### src/rtl/pi_pkg.sv
// pi_pkg: shared constants, FSM states and the mod-5 helper for the pi round engine.
package pi_pkg;
   localparam int SIDE  = 5;
   localparam int CELLS = 25;
   typedef enum logic [1:0] {IDLE, RUN, HOLD} state_t;
   function automatic int mod5(input int v);
      return v % SIDE;
   endfunction
endpackage

### src/rtl/pi_map.sv
// pi_map: one combinational round of the centred pi permutation, forward or inverse.
module pi_map
   import pi_pkg::*;
#(
   parameter int OFFSET = 3
) (
   input  logic [CELLS-1:0] din,
   input  logic             inv,
   output logic [CELLS-1:0] dout
);
   for (genvar i = 0; i < CELLS; i++) begin : g_cell
      localparam int XC = mod5(i % SIDE + OFFSET);
      localparam int YC = mod5(i / SIDE + OFFSET);
      // Gather form: the source of cell i is where the opposite map sends i.
      localparam int FD = SIDE * mod5(2 * XC + 3 * YC + SIDE - OFFSET) + mod5(YC + SIDE - OFFSET);
      localparam int ID = SIDE * mod5(XC + SIDE - OFFSET) + mod5(XC + 3 * YC + SIDE - OFFSET);
      assign dout[i] = inv ? din[FD] : din[ID];
   end
endmodule

### src/rtl/pi_round_engine.sv
// pi_round_engine: FIFO-buffered multi-round pi permuter with valid/ready ports.
module pi_round_engine
   import pi_pkg::*;
#(
   parameter int DEPTH  = 8,
   parameter int CNT_W  = 5,
   parameter int OFFSET = 3
) (
   input  logic                     clk,
   input  logic                     rst,
   input  logic                     in_valid,
   output logic                     in_ready,
   input  logic [CELLS-1:0]         in_data,
   input  logic [CNT_W-1:0]         in_rounds,
   input  logic                     in_inv,
   output logic                     out_valid,
   input  logic                     out_ready,
   output logic [CELLS-1:0]         out_data,
   output logic [$clog2(DEPTH):0]   level,
   output logic                     busy
);
   localparam int AW = $clog2(DEPTH);
   localparam int LW = AW + 1;
   localparam int EW = 1 + CNT_W + CELLS;
   logic [EW-1:0]    mem [DEPTH];
   logic [AW-1:0]    wr_ptr, rd_ptr;
   state_t           state, state_nx;
   logic [CELLS-1:0] work, mapped;
   logic [CNT_W-1:0] cnt;
   logic             inv, push, pop, done;
   assign in_ready  = level != LW'(DEPTH);
   assign push      = in_valid && in_ready;
   assign pop       = state == IDLE && level != '0;
   assign done      = state == RUN && cnt == '0;
   assign out_valid = state == HOLD;
   assign busy      = state != IDLE;
   pi_map #(.OFFSET(OFFSET)) u_map (.din(work), .inv(inv), .dout(mapped));
   always_ff @(posedge clk)
      if (push) mem[wr_ptr] <= {in_inv, in_rounds, in_data};
   always_ff @(posedge clk or negedge rst)
      if (!rst) begin
         wr_ptr <= '0;
         rd_ptr <= '0;
         level  <= '0;
      end else begin
         if (push) wr_ptr <= wr_ptr + AW'(1);
         if (pop) rd_ptr <= rd_ptr + AW'(1);
         level <= level + LW'(push) - LW'(pop);
      end
   always_ff @(posedge clk or negedge rst)
      if (!rst) state <= IDLE;
      else state <= state_nx;
   always_comb begin
      state_nx = state;
      case (state)
         IDLE:    state_nx = pop ? RUN : IDLE;
         RUN:     state_nx = cnt == '0 ? HOLD : RUN;
         HOLD:    state_nx = out_ready ? IDLE : HOLD;
         default: state_nx = IDLE;
      endcase
   end
   always_ff @(posedge clk or negedge rst)
      if (!rst) begin
         work     <= '0;
         cnt      <= '0;
         inv      <= 1'b0;
         out_data <= '0;
      end else begin
         if (pop) {inv, cnt, work} <= mem[rd_ptr];
         else if (state == RUN && cnt != '0) begin
            work <= mapped;
            cnt  <= cnt - CNT_W'(1);
         end
         if (done) out_data <= work;
      end
endmodule

### config.mk
export PLATFORM = asap7
export DESIGN_NAME = pi_round_engine
export DESIGN_NICKNAME = d
export VERILOG_FILES = /design/src/rtl/pi_pkg.sv /design/src/rtl/pi_map.sv /design/src/rtl/pi_round_engine.sv
export SDC_FILE = /design/constraint.sdc
export NUM_CORES = 1
export LEC_CHECK = 0
export ABC_AREA = 1
export BUFFER_PORTS_ARGS = -buffer_cell BUFx4_ASAP7_75t_R
export CORE_ASPECT_RATIO = 0.75
export CORE_MARGIN = 1
export CORE_UTILIZATION = 57
export CORNER = TC
export CTS_CLUSTER_SIZE = 14
export DETAILED_ROUTE_END_ITERATION = 8
export PLACE_DENSITY = 0.76
export SLEW_MARGIN = 20
export SYNTH_ARGS = -nofsm -noshare
export SYNTH_HDL_FRONTEND = slang
export SYNTH_SLANG_ARGS = --single-unit
### constraint.sdc
# times in ps, capacitances in fF
create_clock -name clk -period 325 [get_ports clk]
set_input_delay 65 -clock clk [delete_from_list [all_inputs] [get_ports clk]]
set_output_delay 65 -clock clk [all_outputs]
set_load 5 [all_outputs]
==> results.cfg, run 1 <==
[status]
run_status = finished clean

[detailed_routing]
ant_nets = 0
post_drt_via_cell_ratio = 7.77
vias = 17400
first_pass_iters = 4
avgRoutedWirePerCell_um = 2.34
drtIter0Drc = 404
drt_wl_total_um = 5230
wl_m3_um = 2510
wl_m4_um = 603
remaining_drc_errors = 0
drt-m2-wl_um = 2030

[cells_and_area]
final_common_cell = NOR2x1
drive_gt1_frac = 0.111
nNetsFinal = 2126
syn_to_final_growth_pct = 7.21
final_cells = 2234
nFillCells = 2303
layout_common_cells = NOR2x1, AO21x1, NAND2x1
fin_area_sq_um = 271
num_antenna_cells = 0

[timing]
finalSetupTns_ps = 0
fin_ws_ps = 6.68
finalCritPeriodShare = 0.979
post-route-min-period_ps = 318
hold_violations = 0
rsz0062_at_grt = false
worstMarginPinSlew_ps = 180
setup_viol = 0
timing.slew.headroom = 0.436
fin_worst_skew_ps = 10.1
clock.fmax_mhz = 3140
slew_violations = 0

[floorplanning]
io_pins = 67
initial_utilization = 0.576
die_x_um = 26.3
rows = 67
coreArea_sq_um = 439
die_y_um = 20.2
die_area_sq_um = 532

[yosys]
syn_inst = 2007
netlist.area_leader.share = 0.286
yosys.area.top_type = DFFHQNx1
yosys_warnings = 1
yosysUniqueCellTypes = 29
synth.area.top_cells = DFFHQNx1, NOR2x1, DFFASRHQNx1, AO21x1, OAI21x1
yosysSeqAreaShare = 0.388
synth_area_sq_um = 252
avgSynthCellArea_sq_um = 0.126
synth-seq-cells = 316

[cts]
cts_made_buffers = 26
clk_pin_slew_worst_paths_ps = 15
clk_latency_ps = 96
cts_root_buf = BUFx8
h-tree-depth = 1
cts_tree = done
clockBufferDepth = 3
numClockSinks = 316

[worst_hold_path]
hold_path_class = in -> async

[power]
power_mw = 7.65
power_density_mw_per_mm2 = 28300
leakage_nw = 201
ir_drop_v = 0.0112

[grt]
grt_pass1_vias = 15300
use_m2 = 0.299
grt-busiest-layer = M2
grt_max_degree = 123
gr-usage-m4 = 0.0242
grt_util_m3 = 0.232
grt_usage = 0.117
grt_overflow_total = 0
grt_pass1_wl_um = 8160

[setup_path]
worstPathArrival_ps = 395
crit_path_start_kind = flip-flop
crit_required_ps = 401
r2r-end = mem[2][16]
path_class = reg -> reg
critPathCaptureType = flip-flop
r2r_slack_ps = 7
worst-path-max-fanout = 73
reg2reg_depth = 7
r2r-start = level[2]

[placed_design]
post-place-ws_ps = 17.6
routabilityCongestion = 0.551
dp.cells = 2161
dpl.hpwl_um = 3180
io_buffers = 66
dpl_cell_area_sq_um = 259

[run]
max-cap-violations = 0
## how the worst max path moves through the flow
stage / from / to / slack, ps / cells after the start
after floorplan: level[2] / mem[0][0] / 26 / 8
after global placement: level[2] / mem[0][15] / 21 / 7
after detailed placement: level[2] / mem[0][13] / 18 / 7
after CTS: level[2] / mem[0][13] / 13 / 7
after global routing: level[2] / mem[6][16] / 0.4 / 7
final: level[2] / mem[2][16] / 7 / 7
## logic make-up (layout without fill, tap and decap cells)
group                    after synthesis  in the layout  share of synthesized area
AO/OA/AOI/OAI                        584            584                      0.237
XOR/XNOR                              12             12                    0.00762
adder cells (fa/ha/maj)                1              1                   0.000808
buffers and inverters                273            299                     0.0736
flip-flops                           316            316                      0.388
other                                  1             68                   0.000173
AND/OR/NAND/NOR                      820            820                      0.292
## flip-flops by register name, summed over array words and instances, names as in the netlist
signal and flops:
mem 248, out_data 25, work 25, cnt 5, level 4, rd_ptr 3
wr_ptr 3, state 2, inv 1
## synth_stat cells (all sizes together)
cell type,count
OAI21,209
OR3,220
AND3,1
INV,105
AO21,281
AND2,7
NAND3,2
OR2,2
XOR2,10
TIEHI,1
NOR3,24
NOR2,301
AO32,1
BUF,168
DFFASRHQN,68
FA,1
NAND2,263
OA21,6
DFFHQN,248
AOI21,87
XNOR2,2
## worst max-delay path, cell delays in order (launching register included)
cell	delay, ps
DFFASRHQNx1	68
INVx3	20
NOR2x2	14
AOI21x1	36
NAND2x2	24
BUFx8	47
OR3x1	48
NAND2x1	14
## what timing repair did
item / in CTS / in global routing
resized for setup: 0 / 1
endpoints found under the setup margin: 0 / 15
hold endpoints to repair: 30 / 12
hold buffers: 30 / 3
setup buffers: 0 / 2
## metrics by stage
step | hold slack (ps) | utilization
6_report | 11.1 | 0.617
5_1_grt | 9.82 | 0.617
4_1_cts | 0.257 | 0.616
3_5_place_dp | 61.5 | 0.591
3_3_place_gp | 61.0 | 0.591
2_1_floorplan | 43.8 | -
## power breakdown
part / switching [mW] / internal (mW)
clock network: 0.429 / 0.566
logic: 2.47 / 1.50
registers: 0.442 / 2.25
total: 3.34 / 4.32
## per-layer routing
| metal | part of all wire | up-vias |
|---|---|---|
| M5 | 0.017 | 0 |
| M1 | - | 6684 |
| M7 | 0 | - |
| M4 | 0.12 | 83 |
| M3 | 0.48 | 1035 |
| M6 | 0 | 0 |
| M2 | 0.39 | 9555 |
## area by class of cell
class                   instances  area [sq um]  area share
clock buffers                  37          8.95      0.0331
repair buffers                156          16.1      0.0594
inverters                     105          4.81      0.0178
clock inverters                 1         0.102    0.000377
tie cells                      68          2.97      0.0110
multi-input cells            1417           136       0.502
well taps                     134          3.91      0.0144
flip-flops and latches        316          98.1       0.362
Note: power is estimated with default switching activity, not from simulation.
==> run 2, diff against run 1 <==
CORE_ASPECT_RATIO = 0.5   (was 0.75)
==> run 2 against run 1 <==
Clock skew fell by 0.48 ps. Power rose by 0.58%. Sequential power barely moved. Combinational power rose by 1%. First-iteration DRC count fell by 25%. Highest routed layer unchanged.
==> results.cfg, run 2 (synthesis gave the netlist of run 1 again) <==
[status]
run_status = finished clean

[floorplanning]
die_x_um = 31.8
io_pins = 67
initial_utilization = 0.583
die_area_sq_um = 536
die_y_um = 16.9
rows = 54
coreArea_sq_um = 433

[detailed_routing]
wl_m4_um = 657
drt_wl_total_um = 5300
remaining_drc_errors = 0
drtIter0Drc = 303
wl_m3_um = 2470
avgRoutedWirePerCell_um = 2.36
ant_nets = 0
drt-m2-wl_um = 2090
first_pass_iters = 6
maxUsedRoutingLayer = M5
post_drt_via_cell_ratio = 7.67
vias = 17200

[cells_and_area]
fin_area_sq_um = 272
nNetsFinal = 2131
num_antenna_cells = 0
regArea_sq_um = 98.1
postLayoutCoreUtil = 0.628
final_common_cell = NOR2x1
multi_input_area_sq_um = 136
layout_common_cells = NOR2x1, AO21x1, NAND2x1
regMostFlops = mem
nFillCells = 2310
largest_register_ffs = 248
reg_top3 = mem (248), out_data (25), work (25)
syn_to_final_growth_pct = 7.70
drive_gt1_frac = 0.114

[cts]
clk_latency_ps = 96
cts_tree = done
cts_setup_buffers = 0
h-tree-depth = 1
clk_pin_slew_worst_paths_ps = 14
cts_made_buffers = 26
cts_root_buf = BUFx8
numClockSinks = 316
clockBufferDepth = 3

[grt]
grt_usage = 0.119
grt_pass1_wl_um = 8210
grt_pass1_vias = 15300
grt_max_degree = 123
grt_overflow_total = 0

[setup_path]
critPathCaptureType = flip-flop
worstPathArrival_ps = 390
crit_path_start_kind = flip-flop
worst-path-max-fanout = 35
path_class = reg -> reg
crit_required_ps = 402
r2r_slack_ps = 12
reg2reg_depth = 7

[timing]
setup_viol = 0
rsz0062_at_grt = false
finalCritPeriodShare = 0.962
timing.slew.headroom = 0.394
worstMarginPinSlew_ps = 194
fin_hold_ws_ps = 11.3
slew_violations = 0
finalSetupTns_ps = 0
fin_worst_skew_ps = 9.59
clock.fmax_mhz = 3200
post-route-min-period_ps = 313
hold_violations = 0

[placed_design]
dpl.hpwl_um = 3260
dpl_cell_area_sq_um = 260
io_buffers = 66
routabilityCongestion = 0.561

[worst_hold_path]
hold_path_class = in -> async

[power]
ir_drop_v = 0.0156
leakage_nw = 203
power_density_mw_per_mm2 = 28300

[run]
max-cap-violations = 0
-- run 2: cell types whose count changed in the layout (fill, tap and decap cells not counted) --
| cell | change |
|---|---|
| BUFx10 | +4 |
| BUFx2 | +1 |
| BUFx3 | -3 |
| BUFx6f | +5 |
| BUFx8 | -1 |
-- run 2: worst paths after layout --
| check | start | endpoint |
|---|---|---|
| worst max-delay path | level[0] | mem[2][13] |
| worst min-delay path | rst | wr_ptr[2] |
| worst max register to register | level[0] | mem[2][13] |
| worst min register to register | work[16] | out_data[16] |
| max in group asynchronous | rst | out_data[15] |
| min in group clk | in_data[22] | mem[3][22] |
-- run 2: power by group --
group	leakage, nW	internal (mW)	switching (mW)
registers	69.2	2.25	0.437
logic	120	1.53	2.48
clock network	13.9	0.569	0.434
total	203	4.35	3.35
-- run 2: area by class of cell --
| cell class | count | area share |
|---|---|---|
| tap | 136 | 0.0146 |
| timing repair buffer | 161 | 0.0632 |
| inverter | 105 | 0.0177 |
| multi-input combinational | 1417 | 0.499 |
| clock inverter | 1 | 0.000375 |
| sequential | 316 | 0.361 |
| clock buffer | 38 | 0.0332 |
| tie | 68 | 0.0109 |
-- run 2: metal layers --
metal	vias up	GRT usage
M7	-	0
M6	0	0
M5	0	0.0138
M4	88	0.0277
M3	987	0.232
M2	9430	0.308
M1	6695	-
-- run 2: critical path, cell delays in order (launching register included) --
cell and delay, ps:
DFFASRHQNx1 65, AND2x2 33, AOI21x1 32, NAND2x2 32, INVx3 25, BUFx6f 30
AO21x1 39, NAND2x1 11
-- run 2: timing repair --
item	in CTS	in global routing
endpoints found under the hold margin	39	1
resized for setup	0	0
hold buffers	32	1
-- run 2: through the flow --
| stage | cells | power, mW | worst slack, ps |
|---|---|---|---|
| floorplan | 2074 | 6.17 | 26.3 |
| global placement | 2170 | 6.67 | 27.4 |
| detailed placement | 2170 | 6.71 | 27.0 |
| CTS | 2241 | 7.69 | 13.2 |
| global route | 2242 | 7.96 | 7.96 |
| finish | 2242 | 7.70 | 12.4 |
==> run 3, diff against run 2 <==
CAP_MARGIN = 10   (was unset)
CTS_BUF_LIST = BUFx16f_ASAP7_75t_R   (was unset)
==> run 3 against run 2 <==
Combinational power about the same. Wire length down 0.42%. Utilization down 0.53 points. Global-route usage down 0.063 points. First-iteration DRC count up 13%. Clock skew down 0.54 ps.
==> results.cfg, run 3 (synthesis gave the netlist of run 1 again) <==
[status]
run_status = finished clean

[placed_design]
dp.cells = 2170
dpl.hpwl_um = 3260
routabilityCongestion = 0.561
io_buffers = 66

[timing]
rsz0062_at_grt = false
hold_violations = 0
post-route-min-period_ps = 309
finalSetupTns_ps = 0
clock.fmax_mhz = 3230
fin_worst_skew_ps = 9.05
slew_violations = 0
timing.slew.headroom = 0.374
worstMarginPinSlew_ps = 200
finalCritPeriodShare = 0.952
setup_viol = 0

[power]
leakage_nw = 201
ir_drop_v = 0.0157
power_density_mw_per_mm2 = 28600

[grt]
grt_overflow_total = 0
grt_max_degree = 123
grt_pass1_vias = 15200
grt_pass1_wl_um = 8160
grt_usage = 0.119

[cts]
numClockSinks = 316
cts_tree = done
cts_root_buf = BUFx16f
ctsHoldBuffers = 0
cts_resized = 0
clockBufferDepth = 3
clk_pin_slew_worst_paths_ps = 14
cts_made_buffers = 26
cts_setup_buffers = 0
clk_latency_ps = 77
h-tree-depth = 1

[detailed_routing]
post_drt_via_cell_ratio = 7.73
vias = 17100
drtIter0Drc = 341
drt_wl_total_um = 5280
drt-m2-wl_um = 2090
first_pass_iters = 5
remaining_drc_errors = 0
wl_m3_um = 2460
ant_nets = 0
wl_m4_um = 643
avgRoutedWirePerCell_um = 2.39

[cells_and_area]
nFillCells = 2303
reg_top3 = mem (248), out_data (25), work (25)
drive_gt1_frac = 0.0945
regMostFlops = mem
nNetsFinal = 2098
syn_to_final_growth_pct = 6.79
final_common_cell = NOR2x1
final_cells = 2209
largest_register_ffs = 248
num_antenna_cells = 0
layout_common_cells = NOR2x1, AO21x1, NAND2x1

[setup_path]
crit_required_ps = 385
path_class = reg -> reg
crit_path_start_kind = flip-flop
r2r-end = mem[2][13]
r2r-start = level[0]
reg2reg_depth = 7
critPathLaunch = level[0]
worst-path-max-fanout = 35
critPathCaptureType = flip-flop
worstPathArrival_ps = 369
r2r_slack_ps = 16

[floorplanning]
die_y_um = 16.9
coreArea_sq_um = 433
rows = 54
io_pins = 67
die_x_um = 31.8
die_area_sq_um = 536
initial_utilization = 0.583

[run]
max-cap-violations = 0

[worst_hold_path]
hold_path_class = in -> async
[run 3: cell types whose count changed in the layout (fill, tap and decap cells not counted), sizes merged]
cell | previous run | this run
BUF | 199 | 155
INV | 106 | 117
[run 3: cell type report]
cell class,instances,area [sq um],area share
Sequential cell,316,98.1,0.364
Clock buffer,27,8.66,0.0321
Tie cell,68,2.97,0.0110
Tap cell,136,3.97,0.0147
Inverter,105,4.81,0.0178
Multi-Input combinational cell,1417,136,0.504
Clock inverter,12,0.583,0.00216
Timing Repair Buffer,128,14.8,0.0548
[run 3: critical path, stage by stage (launching register included)]
cell and delay, ps:
DFFASRHQNx1 65, AND2x2 33, AOI21x1 31, NAND2x2 31
INVx3 24, BUFx6f 30, AO21x1 39, NAND2x1 11
[run 3: per-layer routing]
layer / GRT usage / vias up / part of all wire
M1: - / 6629 / -
M2: 0.307 / 9386 / 0.40
M3: 0.230 / 979 / 0.47
M4: 0.0281 / 82 / 0.12
M5: 0.0138 / 0 / 0.016
M6: 0 / 0 / 0
M7: 0 / - / 0
[run 3: how the worst max path moves through the flow]
stage	slack (ps)	endpoint	cells past startpoint
after floorplan	26	mem[0][0]	8
after global placement	27	mem[4][14]	8
after detailed placement	27	mem[4][22]	8
after CTS	24	mem[0][30]	8
after global routing	8	mem[1][13]	7
final	16	mem[2][13]	7
[run 3: stage by stage]
step / setup WS [ps] / hold slack [ps] / power (mW) / cell area (sq um) / utilization
6_report: 15.7 / 12.2 / 7.70 / 270 / 0.623
5_1_grt: 8.26 / 13.7 / 7.97 / 270 / 0.623
4_1_cts: 23.5 / 10.6 / 7.70 / 270 / 0.623
3_5_place_dp: 27.0 / 61.5 / 6.71 / 260 / 0.601
3_3_place_gp: 27.4 / 61.0 / 6.67 / 260 / 0.601
2_1_floorplan: 26.3 / 43.8 / 6.17 / 255 / -
[run 3: report_power, final]
part	internal [mW]	switching [mW]	leakage, nW
registers	2.25	0.437	69.2
logic	1.52	2.48	118
clock network	0.576	0.439	14.2
total	4.35	3.35	201
